===== src/rtl/i_tlc_if.sv =====
// rtl/i_tlc_if.sv - Sensor and lamp bundle between the crossing controller and its environment
interface i_tlc_if;
    logic       sensor;
    logic [2:0] M;
    logic [2:0] S;

    modport master (
        input  sensor,
        output M,
        output S
    );

    modport slave (
        output sensor,
        input  M,
        input  S
    );
endinterface


===== src/rtl/i_tlc.sv =====
// rtl/i_tlc.sv - Main/side road traffic-light controller; optional all-red clearance via ITLC_ALL_RED_EN
module i_tlc #(
    parameter int MAIN_MIN_GREEN = 4,
    parameter int YELLOW_TIME    = 3,
    parameter int SIDE_MAX_GREEN = 5,
    parameter int ALL_RED_TIME   = 1,
    parameter int TW             = 8
) (
    input  logic      clock,
    input  logic      reset,
    i_tlc_if.master   bus
);

    localparam int MAX_PARAM_A = (MAIN_MIN_GREEN > YELLOW_TIME) ? MAIN_MIN_GREEN : YELLOW_TIME;
    localparam int MAX_PARAM_B = (SIDE_MAX_GREEN > ALL_RED_TIME) ? SIDE_MAX_GREEN : ALL_RED_TIME;
    localparam int MAX_PARAM   = (MAX_PARAM_A > MAX_PARAM_B) ? MAX_PARAM_A : MAX_PARAM_B;

    if (MAIN_MIN_GREEN < 1 || YELLOW_TIME < 1 || SIDE_MAX_GREEN < 1 || ALL_RED_TIME < 1
        || (MAX_PARAM - 1) >= (2 ** TW)) begin : g_bad_param
        $error("i_tlc: timing parameter out of range for timer width");
    end

    localparam logic [TW-1:0] MG_LAST = TW'(MAIN_MIN_GREEN - 1);
    localparam logic [TW-1:0] Y_LAST  = TW'(YELLOW_TIME - 1);
    localparam logic [TW-1:0] SG_LAST = TW'(SIDE_MAX_GREEN - 1);
`ifdef ITLC_ALL_RED_EN
    localparam logic [TW-1:0] AR_LAST = TW'(ALL_RED_TIME - 1);
`endif

    localparam logic [2:0] LAMP_G = 3'b001;
    localparam logic [2:0] LAMP_Y = 3'b010;
    localparam logic [2:0] LAMP_R = 3'b100;

`ifdef ITLC_ALL_RED_EN
    typedef enum logic [2:0] {
        ST_MG  = 3'd0,
        ST_MY  = 3'd1,
        ST_SG  = 3'd2,
        ST_SY  = 3'd3,
        ST_AR1 = 3'd4,
        ST_AR2 = 3'd5
    } state_t;
`else
    typedef enum logic [2:0] {
        ST_MG  = 3'd0,
        ST_MY  = 3'd1,
        ST_SG  = 3'd2,
        ST_SY  = 3'd3
    } state_t;
`endif

    state_t        state_q;
    state_t        state_d;
    logic [TW-1:0] timer_q;

    // State register
    always_ff @(posedge clock or negedge reset) begin
        if (!reset) begin
            state_q <= ST_MG;
        end else begin
            state_q <= state_d;
        end
    end

    // Dwell timer: restarts at every state change and sticks at all-ones
    always_ff @(posedge clock or negedge reset) begin
        if (!reset) begin
            timer_q <= '0;
        end else if (state_d != state_q) begin
            timer_q <= '0;
        end else if (timer_q != {TW{1'b1}}) begin
            timer_q <= timer_q + 1'b1;
        end
    end

    // Next-state logic; sensor matters only in the two green states
    always_comb begin
        state_d = ST_MG;
        case (state_q)
            ST_MG: begin
                if (bus.sensor && (timer_q >= MG_LAST)) state_d = ST_MY;
                else                                      state_d = ST_MG;
            end
            ST_MY: begin
`ifdef ITLC_ALL_RED_EN
                state_d = (timer_q == Y_LAST) ? ST_AR1 : ST_MY;
`else
                state_d = (timer_q == Y_LAST) ? ST_SG : ST_MY;
`endif
            end
`ifdef ITLC_ALL_RED_EN
            ST_AR1: state_d = (timer_q == AR_LAST) ? ST_SG : ST_AR1;
            ST_AR2: state_d = (timer_q == AR_LAST) ? ST_MG : ST_AR2;
`endif
            ST_SG: begin
                // A vacated side road is only believed after the first green cycle
                if ((!bus.sensor && (timer_q != '0)) || (timer_q == SG_LAST)) state_d = ST_SY;
                else                                                             state_d = ST_SG;
            end
            ST_SY: begin
`ifdef ITLC_ALL_RED_EN
                state_d = (timer_q == Y_LAST) ? ST_AR2 : ST_SY;
`else
                state_d = (timer_q == Y_LAST) ? ST_MG : ST_SY;
`endif
            end
            default: state_d = ST_MG;
        endcase
    end

    // Lamp decode from registered state only; unknown encodings show all-red
    always_comb begin
        bus.M = LAMP_R;
        bus.S = LAMP_R;
        case (state_q)
            ST_MG: begin bus.M = LAMP_G; bus.S = LAMP_R; end
            ST_MY: begin bus.M = LAMP_Y; bus.S = LAMP_R; end
            ST_SG: begin bus.M = LAMP_R; bus.S = LAMP_G; end
            ST_SY: begin bus.M = LAMP_R; bus.S = LAMP_Y; end
            default: begin bus.M = LAMP_R; bus.S = LAMP_R; end
        endcase
    end

endmodule


===== src/flat_wrapper.sv =====
// flat-port wrapper written by rule: the top's interface ports become plain ports
module i_tlc_flat 
#(
    parameter int MAIN_MIN_GREEN = 4,
    parameter int YELLOW_TIME    = 3,
    parameter int SIDE_MAX_GREEN = 5,
    parameter int ALL_RED_TIME   = 1,
    parameter int TW             = 8
)
  (clock, reset, bus_sensor, bus_M, bus_S);
  i_tlc_if bus_i ();
  input  logic clock;
  input  logic reset;
  input wire logic [$bits(bus_i.sensor)-1:0] bus_sensor;
  output wire logic [$bits(bus_i.M)-1:0] bus_M;
  output wire logic [$bits(bus_i.S)-1:0] bus_S;
  assign bus_i.sensor = bus_sensor;
  assign bus_M = bus_i.M;
  assign bus_S = bus_i.S;
  i_tlc #(.MAIN_MIN_GREEN(MAIN_MIN_GREEN), .YELLOW_TIME(YELLOW_TIME), .SIDE_MAX_GREEN(SIDE_MAX_GREEN), .ALL_RED_TIME(ALL_RED_TIME), .TW(TW)) u_core (.clock(clock), .reset(reset), .bus(bus_i));
endmodule

===== config.mk =====
export PLATFORM = asap7
export DESIGN_NAME = i_tlc_flat
export DESIGN_NICKNAME = d
export VERILOG_FILES = /design/src/rtl/i_tlc_if.sv /design/src/rtl/i_tlc.sv /design/src/flat_wrapper.sv
export SDC_FILE = /design/constraint.sdc
export NUM_CORES = 1
export LEC_CHECK = 0
export BUFFER_PORTS_ARGS = -buffer_cell BUFx2_ASAP7_75t_R
export CELL_PAD_IN_SITES_DETAIL_PLACEMENT = 1
export CELL_PAD_IN_SITES_GLOBAL_PLACEMENT = 1
export CORE_MARGIN = 3
export CORE_UTILIZATION = 35
export CORNER = WC
export CTS_BUF_LIST = BUFx16f_ASAP7_75t_R
export DETAILED_ROUTE_END_ITERATION = 10
export PLACE_DENSITY = 0.66
export SETUP_SLACK_MARGIN = 20.0
export SYNTH_ARGS = -nofsm -noshare
export SYNTH_HDL_FRONTEND = slang
export SYNTH_SLANG_ARGS = --single-unit
export TNS_END_PERCENT = 100

===== constraint.sdc =====
# times in ps, capacitances in fF
create_clock -name clock -period 350 [get_ports clock]
set_input_delay 35 -clock clock [delete_from_list [all_inputs] [get_ports clock]]
set_output_delay 35 -clock clock [all_outputs]
set_load 0.5 [all_outputs]

==> results of run 1 <==
## worst max path at each step
stage,startpoint,to,slack [ps],depth (start not counted)
3_5_place_dp,u_core.timer_q[5]$_DFFE_PN0P_,u_core.timer_q[1]$_DFFE_PN0P_,-29,5
6_report,u_core.timer_q[7]$_DFFE_PN0P_,u_core.timer_q[2]$_DFFE_PN0P_,-29,5
4_1_cts,u_core.timer_q[6]$_DFFE_PN0P_,u_core.timer_q[2]$_DFFE_PN0P_,-27,5
3_3_place_gp,u_core.timer_q[6]$_DFFE_PN0P_,u_core.timer_q[1]$_DFFE_PN0P_,-27,5
5_1_grt,u_core.timer_q[7]$_DFFE_PN0P_,u_core.timer_q[2]$_DFFE_PN0P_,-41,5
2_1_floorplan,u_core.timer_q[1]$_DFFE_PN0P_,u_core.timer_q[1]$_DFFE_PN0P_,-54,6
## metal layers
| layer | vias to the layer above | global-route usage [%] | routed length [µm] |
|---|---|---|---|
| M2 | 368 | 4.04 | 85 |
| M6 | 0 | 0 | 0 |
| M4 | 8 | 1.25 | 9 |
| M5 | 0 | 1.13 | 8 |
| M3 | 18 | 4.11 | 95 |
| M7 | - | 0 | 0 |
| M1 | 275 | - | - |
## stage by stage
step           cell area, µm²  total power, mW  util [%]  worst slack, ps  TNS (ps)
6_report                 13.5            0.202      53.6            -29.4      -192
5_1_grt                  13.5            0.211      53.6            -40.6      -290
4_1_cts                  13.4            0.202      53.3            -27.4      -156
3_5_place_dp             12.2            0.136      48.4            -28.6      -140
3_3_place_gp             12.2            0.134      48.4            -27.2      -136
2_1_floorplan            9.99            0.123         -            -53.9      -202
## power breakdown
group / switching [mW] / internal [mW]
Sequential: 0.00703 / 0.0329
Combinational: 0.0447 / 0.0564
Clock: 0.0140 / 0.0467
## sequential cells by signal, indices dropped and copies added, names as in the netlist
register / cells
u_core.state_q: 2
u_core.timer_q: 8
## cell families (layout without fill, tap and decap cells)
logic type / after synthesis / after routing / synth area share (%)
XOR/XNOR: 2 / 2 / 3.34
AND/OR/NAND/NOR: 27 / 27 / 30.1
AO/OA/AOI/OAI: 14 / 14 / 17.6
buffers and inverters: 11 / 37 / 8.97
flip-flops: 10 / 10 / 39.5
other: 1 / 10 / 0.456
## synthesized netlist by cell type (all sizes together), types with 3 or more instances
library cell	number
AND2	8
NOR2	3
DFFASRHQN	10
OA21	3
NAND2	5
AND3	3
AO21	4
INV	7
BUF	4
## timing repair
item,CTS,global route
setup buffers,1,1
hold buffers,1,0
pin swaps,1,3
setup endpoints to repair,8,9
endpoints found under the hold margin,10,0
resized for setup,1,0
## layout make-up
cell class	instances	area, µm²
tie cells	10	0.437
well taps	36	1.05
multi-input cells	43	4.96
clock inverters	1	0.0583
inverters	7	0.321
repair buffers	26	1.92
flip-flops and latches	10	3.79
clock buffers	3	0.962
fillers	188	11.7
## critical path: cells and delay by family, from the launching register on
family	cells	cell delay (ps)
AOI/OAI and AO/OA	3	152
and+or+nand+nor	2	99
DFF	1	95
==> summary by stage, run 1 <==
Critical path
The end of the worst register-to-register path is u_core.timer_q[2]$_DFFE_PN0P_. The capturing element type of the critical path is a register. The cell type of the slowest stage on the worst timing path is DFFASRHQNx1_ASAP7_75t_R. The setup check on the worst reg-to-reg path leaves a slack of -29 ps. In this run the worst path has a maximum fanout of 7.

By startpoint and endpoint, the worst setup path is classified as reg2reg. The worst path arrival time is 395 ps. The kind of start point of the critical path is a register. The worst register-to-register path begins at u_core.timer_q[7]$_DFFE_PN0P_. The biggest cell delay along the critical path is between 90 and 100 ps. The signal on the critical path passes through AND5x2, AO21x1, AND3x4, AOI211x1, OA211x2. The data required time of the worst path is about 370 ps. For the worst flop-to-flop path, the logic depth is 5.

Floorplan
The number of placement rows is 18. In this run the horizontal extent of the chip is roughly 11 µm. The area of the core is between 20 and 30 µm². In this run the vertical extent of the chip is between 10 and 15 µm.

The die covers about 130 µm². During I/O placement, the number of pins put on the boundary was 9. The initial utilization of the core area, before any placement, comes to 38.1%.

CTS
TritonCTS built the clock tree. The clock latency of the later-clocked register in the worst-skew pair is between 40 and 50 ps. The deepest clock path buffer count is 2. The cell sitting at the root of the clock tree is a BUFx16f_ASAP7_75t_R. Clock tree synthesis inserted a total of 3 buffers.

The clock net in this run drives a total of 10 sinks. In this run the number of H-tree levels came out at 1. After clock tree synthesis, the clock-pin slew on the worst setup and hold paths is approximately 12 ps.

Timing
Setup repair after global routing could not meet its margin everywhere. The shortest clock period the worst path allows after layout is 379 ps. The max-slew violation count is 0.

The worst max-slew margin expressed relative to the limit is ~64%. Based on the critical path, the design can be clocked at up to ~2.6 GHz. At the pin with the least slew margin, the transition time is roughly 120 ps.

The post-route worst setup slack is -29.4 ps. The setup clock skew after layout is roughly 1.3 ps. The part of the cycle the worst path needs is 108%.

The hold violation total from the final report is 0. Hold timing on the final database bottoms out at a slack of 13.2 ps. The final-report setup violation count is 9.

Synth
After synthesis, the cell types taking the most area are DFFASRHQNx1_ASAP7_75t_R, AND2x2_ASAP7_75t_R, NAND2x1_ASAP7_75t_R. Of the synthesized area, sequential elements account for between 30% and 40%. For this run, the number of Yosys warnings is 1.

Among all flip-flop cells after synthesis, the most frequent one is DFFASRHQNx1_ASAP7_75t_R. Summed over all instances, the cell type with the most area after synthesis is DFFASRHQNx1_ASAP7_75t_R. The proportion of register bits with asynchronous set or reset after synthesis is between 90% and 100%. The number of cells produced by synthesis is 65. Counting flops and latches in the post-synthesis netlist gives 10.

The share of the synthesized area in the top cell type is a little under 40%. After synthesis, the netlist uses 27 different library cells. The total standard cell area after synthesis is 9.59 µm². Dividing the synthesized area by the synthesized cell count gives about 0.15 µm².

Final layout
The count of cells in the finished layout, fillers not included, comes to between 100 and 150. The total inserted antenna cells is 0. The final layout contains between 100 and 150 nets.

The library cells used most frequently in the layout, excluding fill and tap cells, are BUFx2_ASAP7_75t_R, DFFASRHQNx1_ASAP7_75t_R, TIEHIx1_ASAP7_75t_R. The area added between synthesis and finish is 40.7%. The library cell used most frequently in the layout, excluding fill and tap cells, is BUFx2_ASAP7_75t_R. The share of layout cells above drive strength 1 is a little over half.

Power
The cell area power density is approximately 15000 mW/mm². Summed over all cells, the static leakage comes to about 150 nW. IR analysis of the VDD net gives a maximum drop of roughly 7 mV.

Global routing
The global-route usage over all layers is under 10%. After global routing the overflow that remains totals 0. The number of global-route vias before repair came to about 660. The largest net degree at the start of global routing is 11.

The first-pass GRT wire length is 319 µm.

Place
The routability-driven placement congestion ratio is roughly 0.49. Summed over all nets, the half-perimeter wirelength after detailed placement is ~160 µm. Once placement completed, the tool counted placed cells totaling roughly 130. In this run the tool buffered the top-level ports with 8 buffer cells.

Outcome
The checks that failed: setup timing. The run finished, with violations left.

Drt
In the routed layout, each cell is associated on average with a via count of ~5. Dividing the detail-routed wire length by the instance count gives 1.46 µm. The final route contains about 670 vias. The number of optimization iterations in the first detailed-route pass is 2. The first routing iteration left 4 violations. In the routed design, unresolved DRC markers number 0.

For this block, the routed nets add up to 198 µm of wire. In this run the remaining antenna-violating nets after routing total 0.

Flow run
The total of max-cap violations is 0.

Hold path
The path class of the tightest hold or removal check is in2async.
(Power assumes the default switching activity.)
==> run 2: changes to the inputs <==
Settings changed: CORE_UTILIZATION 35 to 41, PLACE_DENSITY 0.66 to 0.75.
==> summary by stage, run 2 (synthesis results as in run 1) <==
CTS
The clock net sink count is 10 (unchanged). The number of buffers added by the clock tree synthesis step is 3 (unchanged). The register clock-pin slew on the reported worst setup and hold paths came to 12 ps (about the same).

The clock latency of the later-clocked register in the worst-skew pair is 48 ps (was 49 ps). The number of levels in the clock H-tree is 1 (unchanged). The clock root buffer master is BUFx16f_ASAP7_75t_R (unchanged). The deepest clock path buffer count is 2 (unchanged). The TritonCTS clock tree is done (unchanged).

Place
The detailed placement HPWL came to 156 µm (about the same). The count of buffers from port buffering is 8 (unchanged). The routability-driven placement congestion ratio was 0.463 (was 0.490). The worst-case setup slack after placement came to -30.2 ps (was -28.6 ps).

Final layout
The area added between synthesis and finish is 48.8% (was 40.7%). The final net count is 109 (was 104). The post-route core utilization is 64.7% (was 53.6%). The largest register by flop count was u_core.timer_q (unchanged). The number of flip-flops under the largest register name came to 8 (unchanged). The most common cell after layout, fill and taps aside is BUFx2_ASAP7_75t_R (unchanged). The register cell area after layout came to 3.79 µm² (unchanged). The total inserted antenna cells is 0 (unchanged). The multi-input logic area was 5.25 µm² (was 4.96 µm²). The number of fill cells is 177 (was 188). Registers with the highest flip-flop counts: u_core.timer_q (8), u_core.state_q (2) (unchanged). Most frequent cells in the layout: BUFx2_ASAP7_75t_R, DFFASRHQNx1_ASAP7_75t_R, TIEHIx1_ASAP7_75t_R (unchanged). The share of layout cells above drive strength 1 is 58.1% (was 53.0%).

Floorplan
The area of the core is 22.1 µm² (was 25.2 µm²). The number of top-level pins is 9 (unchanged). The width of the chip is 10.8 µm (was 11.2 µm).

The number of placement rows is 17 (was 18). The total die area is 117 µm² (was 126 µm²). The initial core utilization is 43.5% (was 38.1%). The floorplan die height is 10.8 µm (was 11.2 µm).

Drt
The number of remaining DRC errors is 0 (unchanged). The number of optimization iterations in the first detailed-route pass is 4 (was 2). The per-cell routed wire length came to 1.45 µm (was 1.46 µm). The remaining antenna violation count is 0 (unchanged).

The number of vias per cell is 4.99 (was 4.92). The total vias in the final route is 694 (was 669). The starting DRC count in detailed routing is 11 (was 4). The wire length reported by the detailed router is 202 µm (was 198 µm).

Global routing
The global-route congestion overflow total is 0 (unchanged). The number of global-route vias before repair is 674 (was 658). The first-pass GRT wire length is 314 µm (was 319 µm). The largest net degree at the start of global routing was 11 (unchanged). The global-route usage over all layers came to 2.05% (was 2.14%).

Hold path
The class of the worst hold path is in2async (unchanged).

Timing
The final-report setup violation count is 7 (was 9). The part of the cycle the worst path needs is 105% (was 108%). The hold violation total from the final report is 0 (unchanged). The worst max-slew margin expressed relative to the limit is 74.9% (was 64.0%). The post-route worst setup slack came to -16.3 ps (was -29.4 ps).

The setup clock skew after layout was 1.42 ps (was 1.26 ps). RSZ-0062 raised after global routing: yes (unchanged). The highest attainable clock frequency is 2.73 GHz (was 2.64 GHz).

The shortest clock period the worst path allows after layout is 366 ps (was 379 ps). The max-slew violation count is 0 (unchanged). The measured slew at the worst slew-check pin is 80.3 ps (was 115 ps).

Power
The static leakage is 170 nW (was 150 nW). The sequential group share of total power is 18.8% (was 19.8%). The net switching share of the total power is 32.4% (was 32.6%).

The combinational power share is 52.8% (was 50.1%). The net load switching power is 68.7 µW (was 65.7 µW). The cell area power density is 14800 mW/mm² (was 15000 mW/mm²). The clock group share of total power is 28.4% (was 30.1%). The cell-internal power is 143 µW (was 136 µW). The overall power is 212 µW (was 202 µW).

The highest ir drop seen on vdd was 4.98 mV (was 7.13 mV).

Critical path
The end of the worst register-to-register path is u_core.timer_q[1]$_DFFE_PN0P_ (was u_core.timer_q[2]$_DFFE_PN0P_). The cell type of the slowest stage on the worst timing path is DFFASRHQNx1_ASAP7_75t_R (unchanged). The worst-path maximum fanout came to 7 (unchanged).

The biggest cell delay along the critical path is 93 ps (was 95 ps). List of cells traversed by the critical path: AND5x2, AO21x1, AND3x4, AOI211x1, BUFx6f, OA211x2 (was AND5x2, AO21x1, AND3x4, AOI211x1, OA211x2). The capturing element type of the critical path is a register (unchanged). The timing startpoint of the critical path is u_core.timer_q[3]$_DFFE_PN0P_ (was u_core.timer_q[7]$_DFFE_PN0P_). The category of the most critical setup path is reg2reg (unchanged). The reg-to-reg critical path startpoint is u_core.timer_q[3]$_DFFE_PN0P_ (was u_core.timer_q[7]$_DFFE_PN0P_). The worst path arrival time is 383 ps (was 395 ps). The register-to-register setup slack came to -16 ps (was -29 ps).

The kind of start point of the critical path is a register (unchanged). The worst reg-to-reg path cell count came to 6 (was 5). The data required time of the worst path came to 367 ps (was 366 ps).

Flow run
The total of max-cap violations is 0 (unchanged).

Outcome
Status: finished, violations left (unchanged). Violations in the final reports: setup timing (unchanged).
run 2: cell type report:
cell class                 count  area share, %
tap                           34           6.95
inverter                       7           2.45
sequential                    10           26.6
tie                           10           3.06
multi-input combinational     43           36.8
clock buffer                   3           6.74
timing repair buffer          31           17.1
clock inverter                 1          0.409
run 2: repair_timing:
item,4_1_cts,5_1_grt
hold buffers,1,0
setup buffers,3,4
gates cloned,0,0
resized for setup,5,7
hold endpoints to repair,10,0
endpoints found under the setup margin,10,10
pin swaps,6,11
run 2: worst max-delay path: cells and delay by family (launching register included):
family                 cells  cell delay, ps
AO/OA/AOI/OAI              3             104
flip-flops                 1              93
buffers and inverters      1              36
AND/OR/NAND/NOR            2             101
run 2: how the worst max path moves through the flow:
stage,slack [ps],to
5_1_grt,-26,u_core.timer_q[1]$_DFFE_PN0P_
2_1_floorplan,-54,u_core.timer_q[1]$_DFFE_PN0P_
3_3_place_gp,-23,u_core.timer_q[1]$_DFFE_PN0P_
4_1_cts,-26,u_core.timer_q[1]$_DFFE_PN0P_
3_5_place_dp,-30,u_core.timer_q[1]$_DFFE_PN0P_
6_report,-16,u_core.timer_q[1]$_DFFE_PN0P_
run 2: per-stage QoR:
stage / hold slack [ps] / area (µm²) / TNS, ps / cells
6_report: 13.5 / 14.3 / -70.5 / 139
5_1_grt: 16.7 / 14.3 / -135 / 139
4_1_cts: 15.0 / 13.6 / -151 / 135
3_5_place_dp: 43.9 / 12.2 / -147 / 128
3_3_place_gp: 43.5 / 12.2 / -108 / 128
2_1_floorplan: 6.75 / 9.99 / -202 / 74
run 2: power groups by stage:
stage                     logic (mW)  clock network [mW]  registers [mW]
after detailed placement      0.0952                   0          0.0411
after CTS                      0.103              0.0605          0.0396
after global placement        0.0938                   0          0.0408
after floorplan               0.0800                   0          0.0430
after global routing           0.118              0.0613          0.0407
final                          0.112              0.0601          0.0398
run 2: metal layers:
layer / GRT usage [%] / wire (µm) / part of all wire (%) / vias up
M6: 0 / 0 / 0 / 0
M4: 0.926 / 13 / 6.4 / 8
M7: 0 / 0 / 0 / -
M3: 4.03 / 101 / 50 / 32
M5: 0.600 / 3 / 1.5 / 0
M1: - / - / - / 285
M2: 4.36 / 83 / 41 / 369
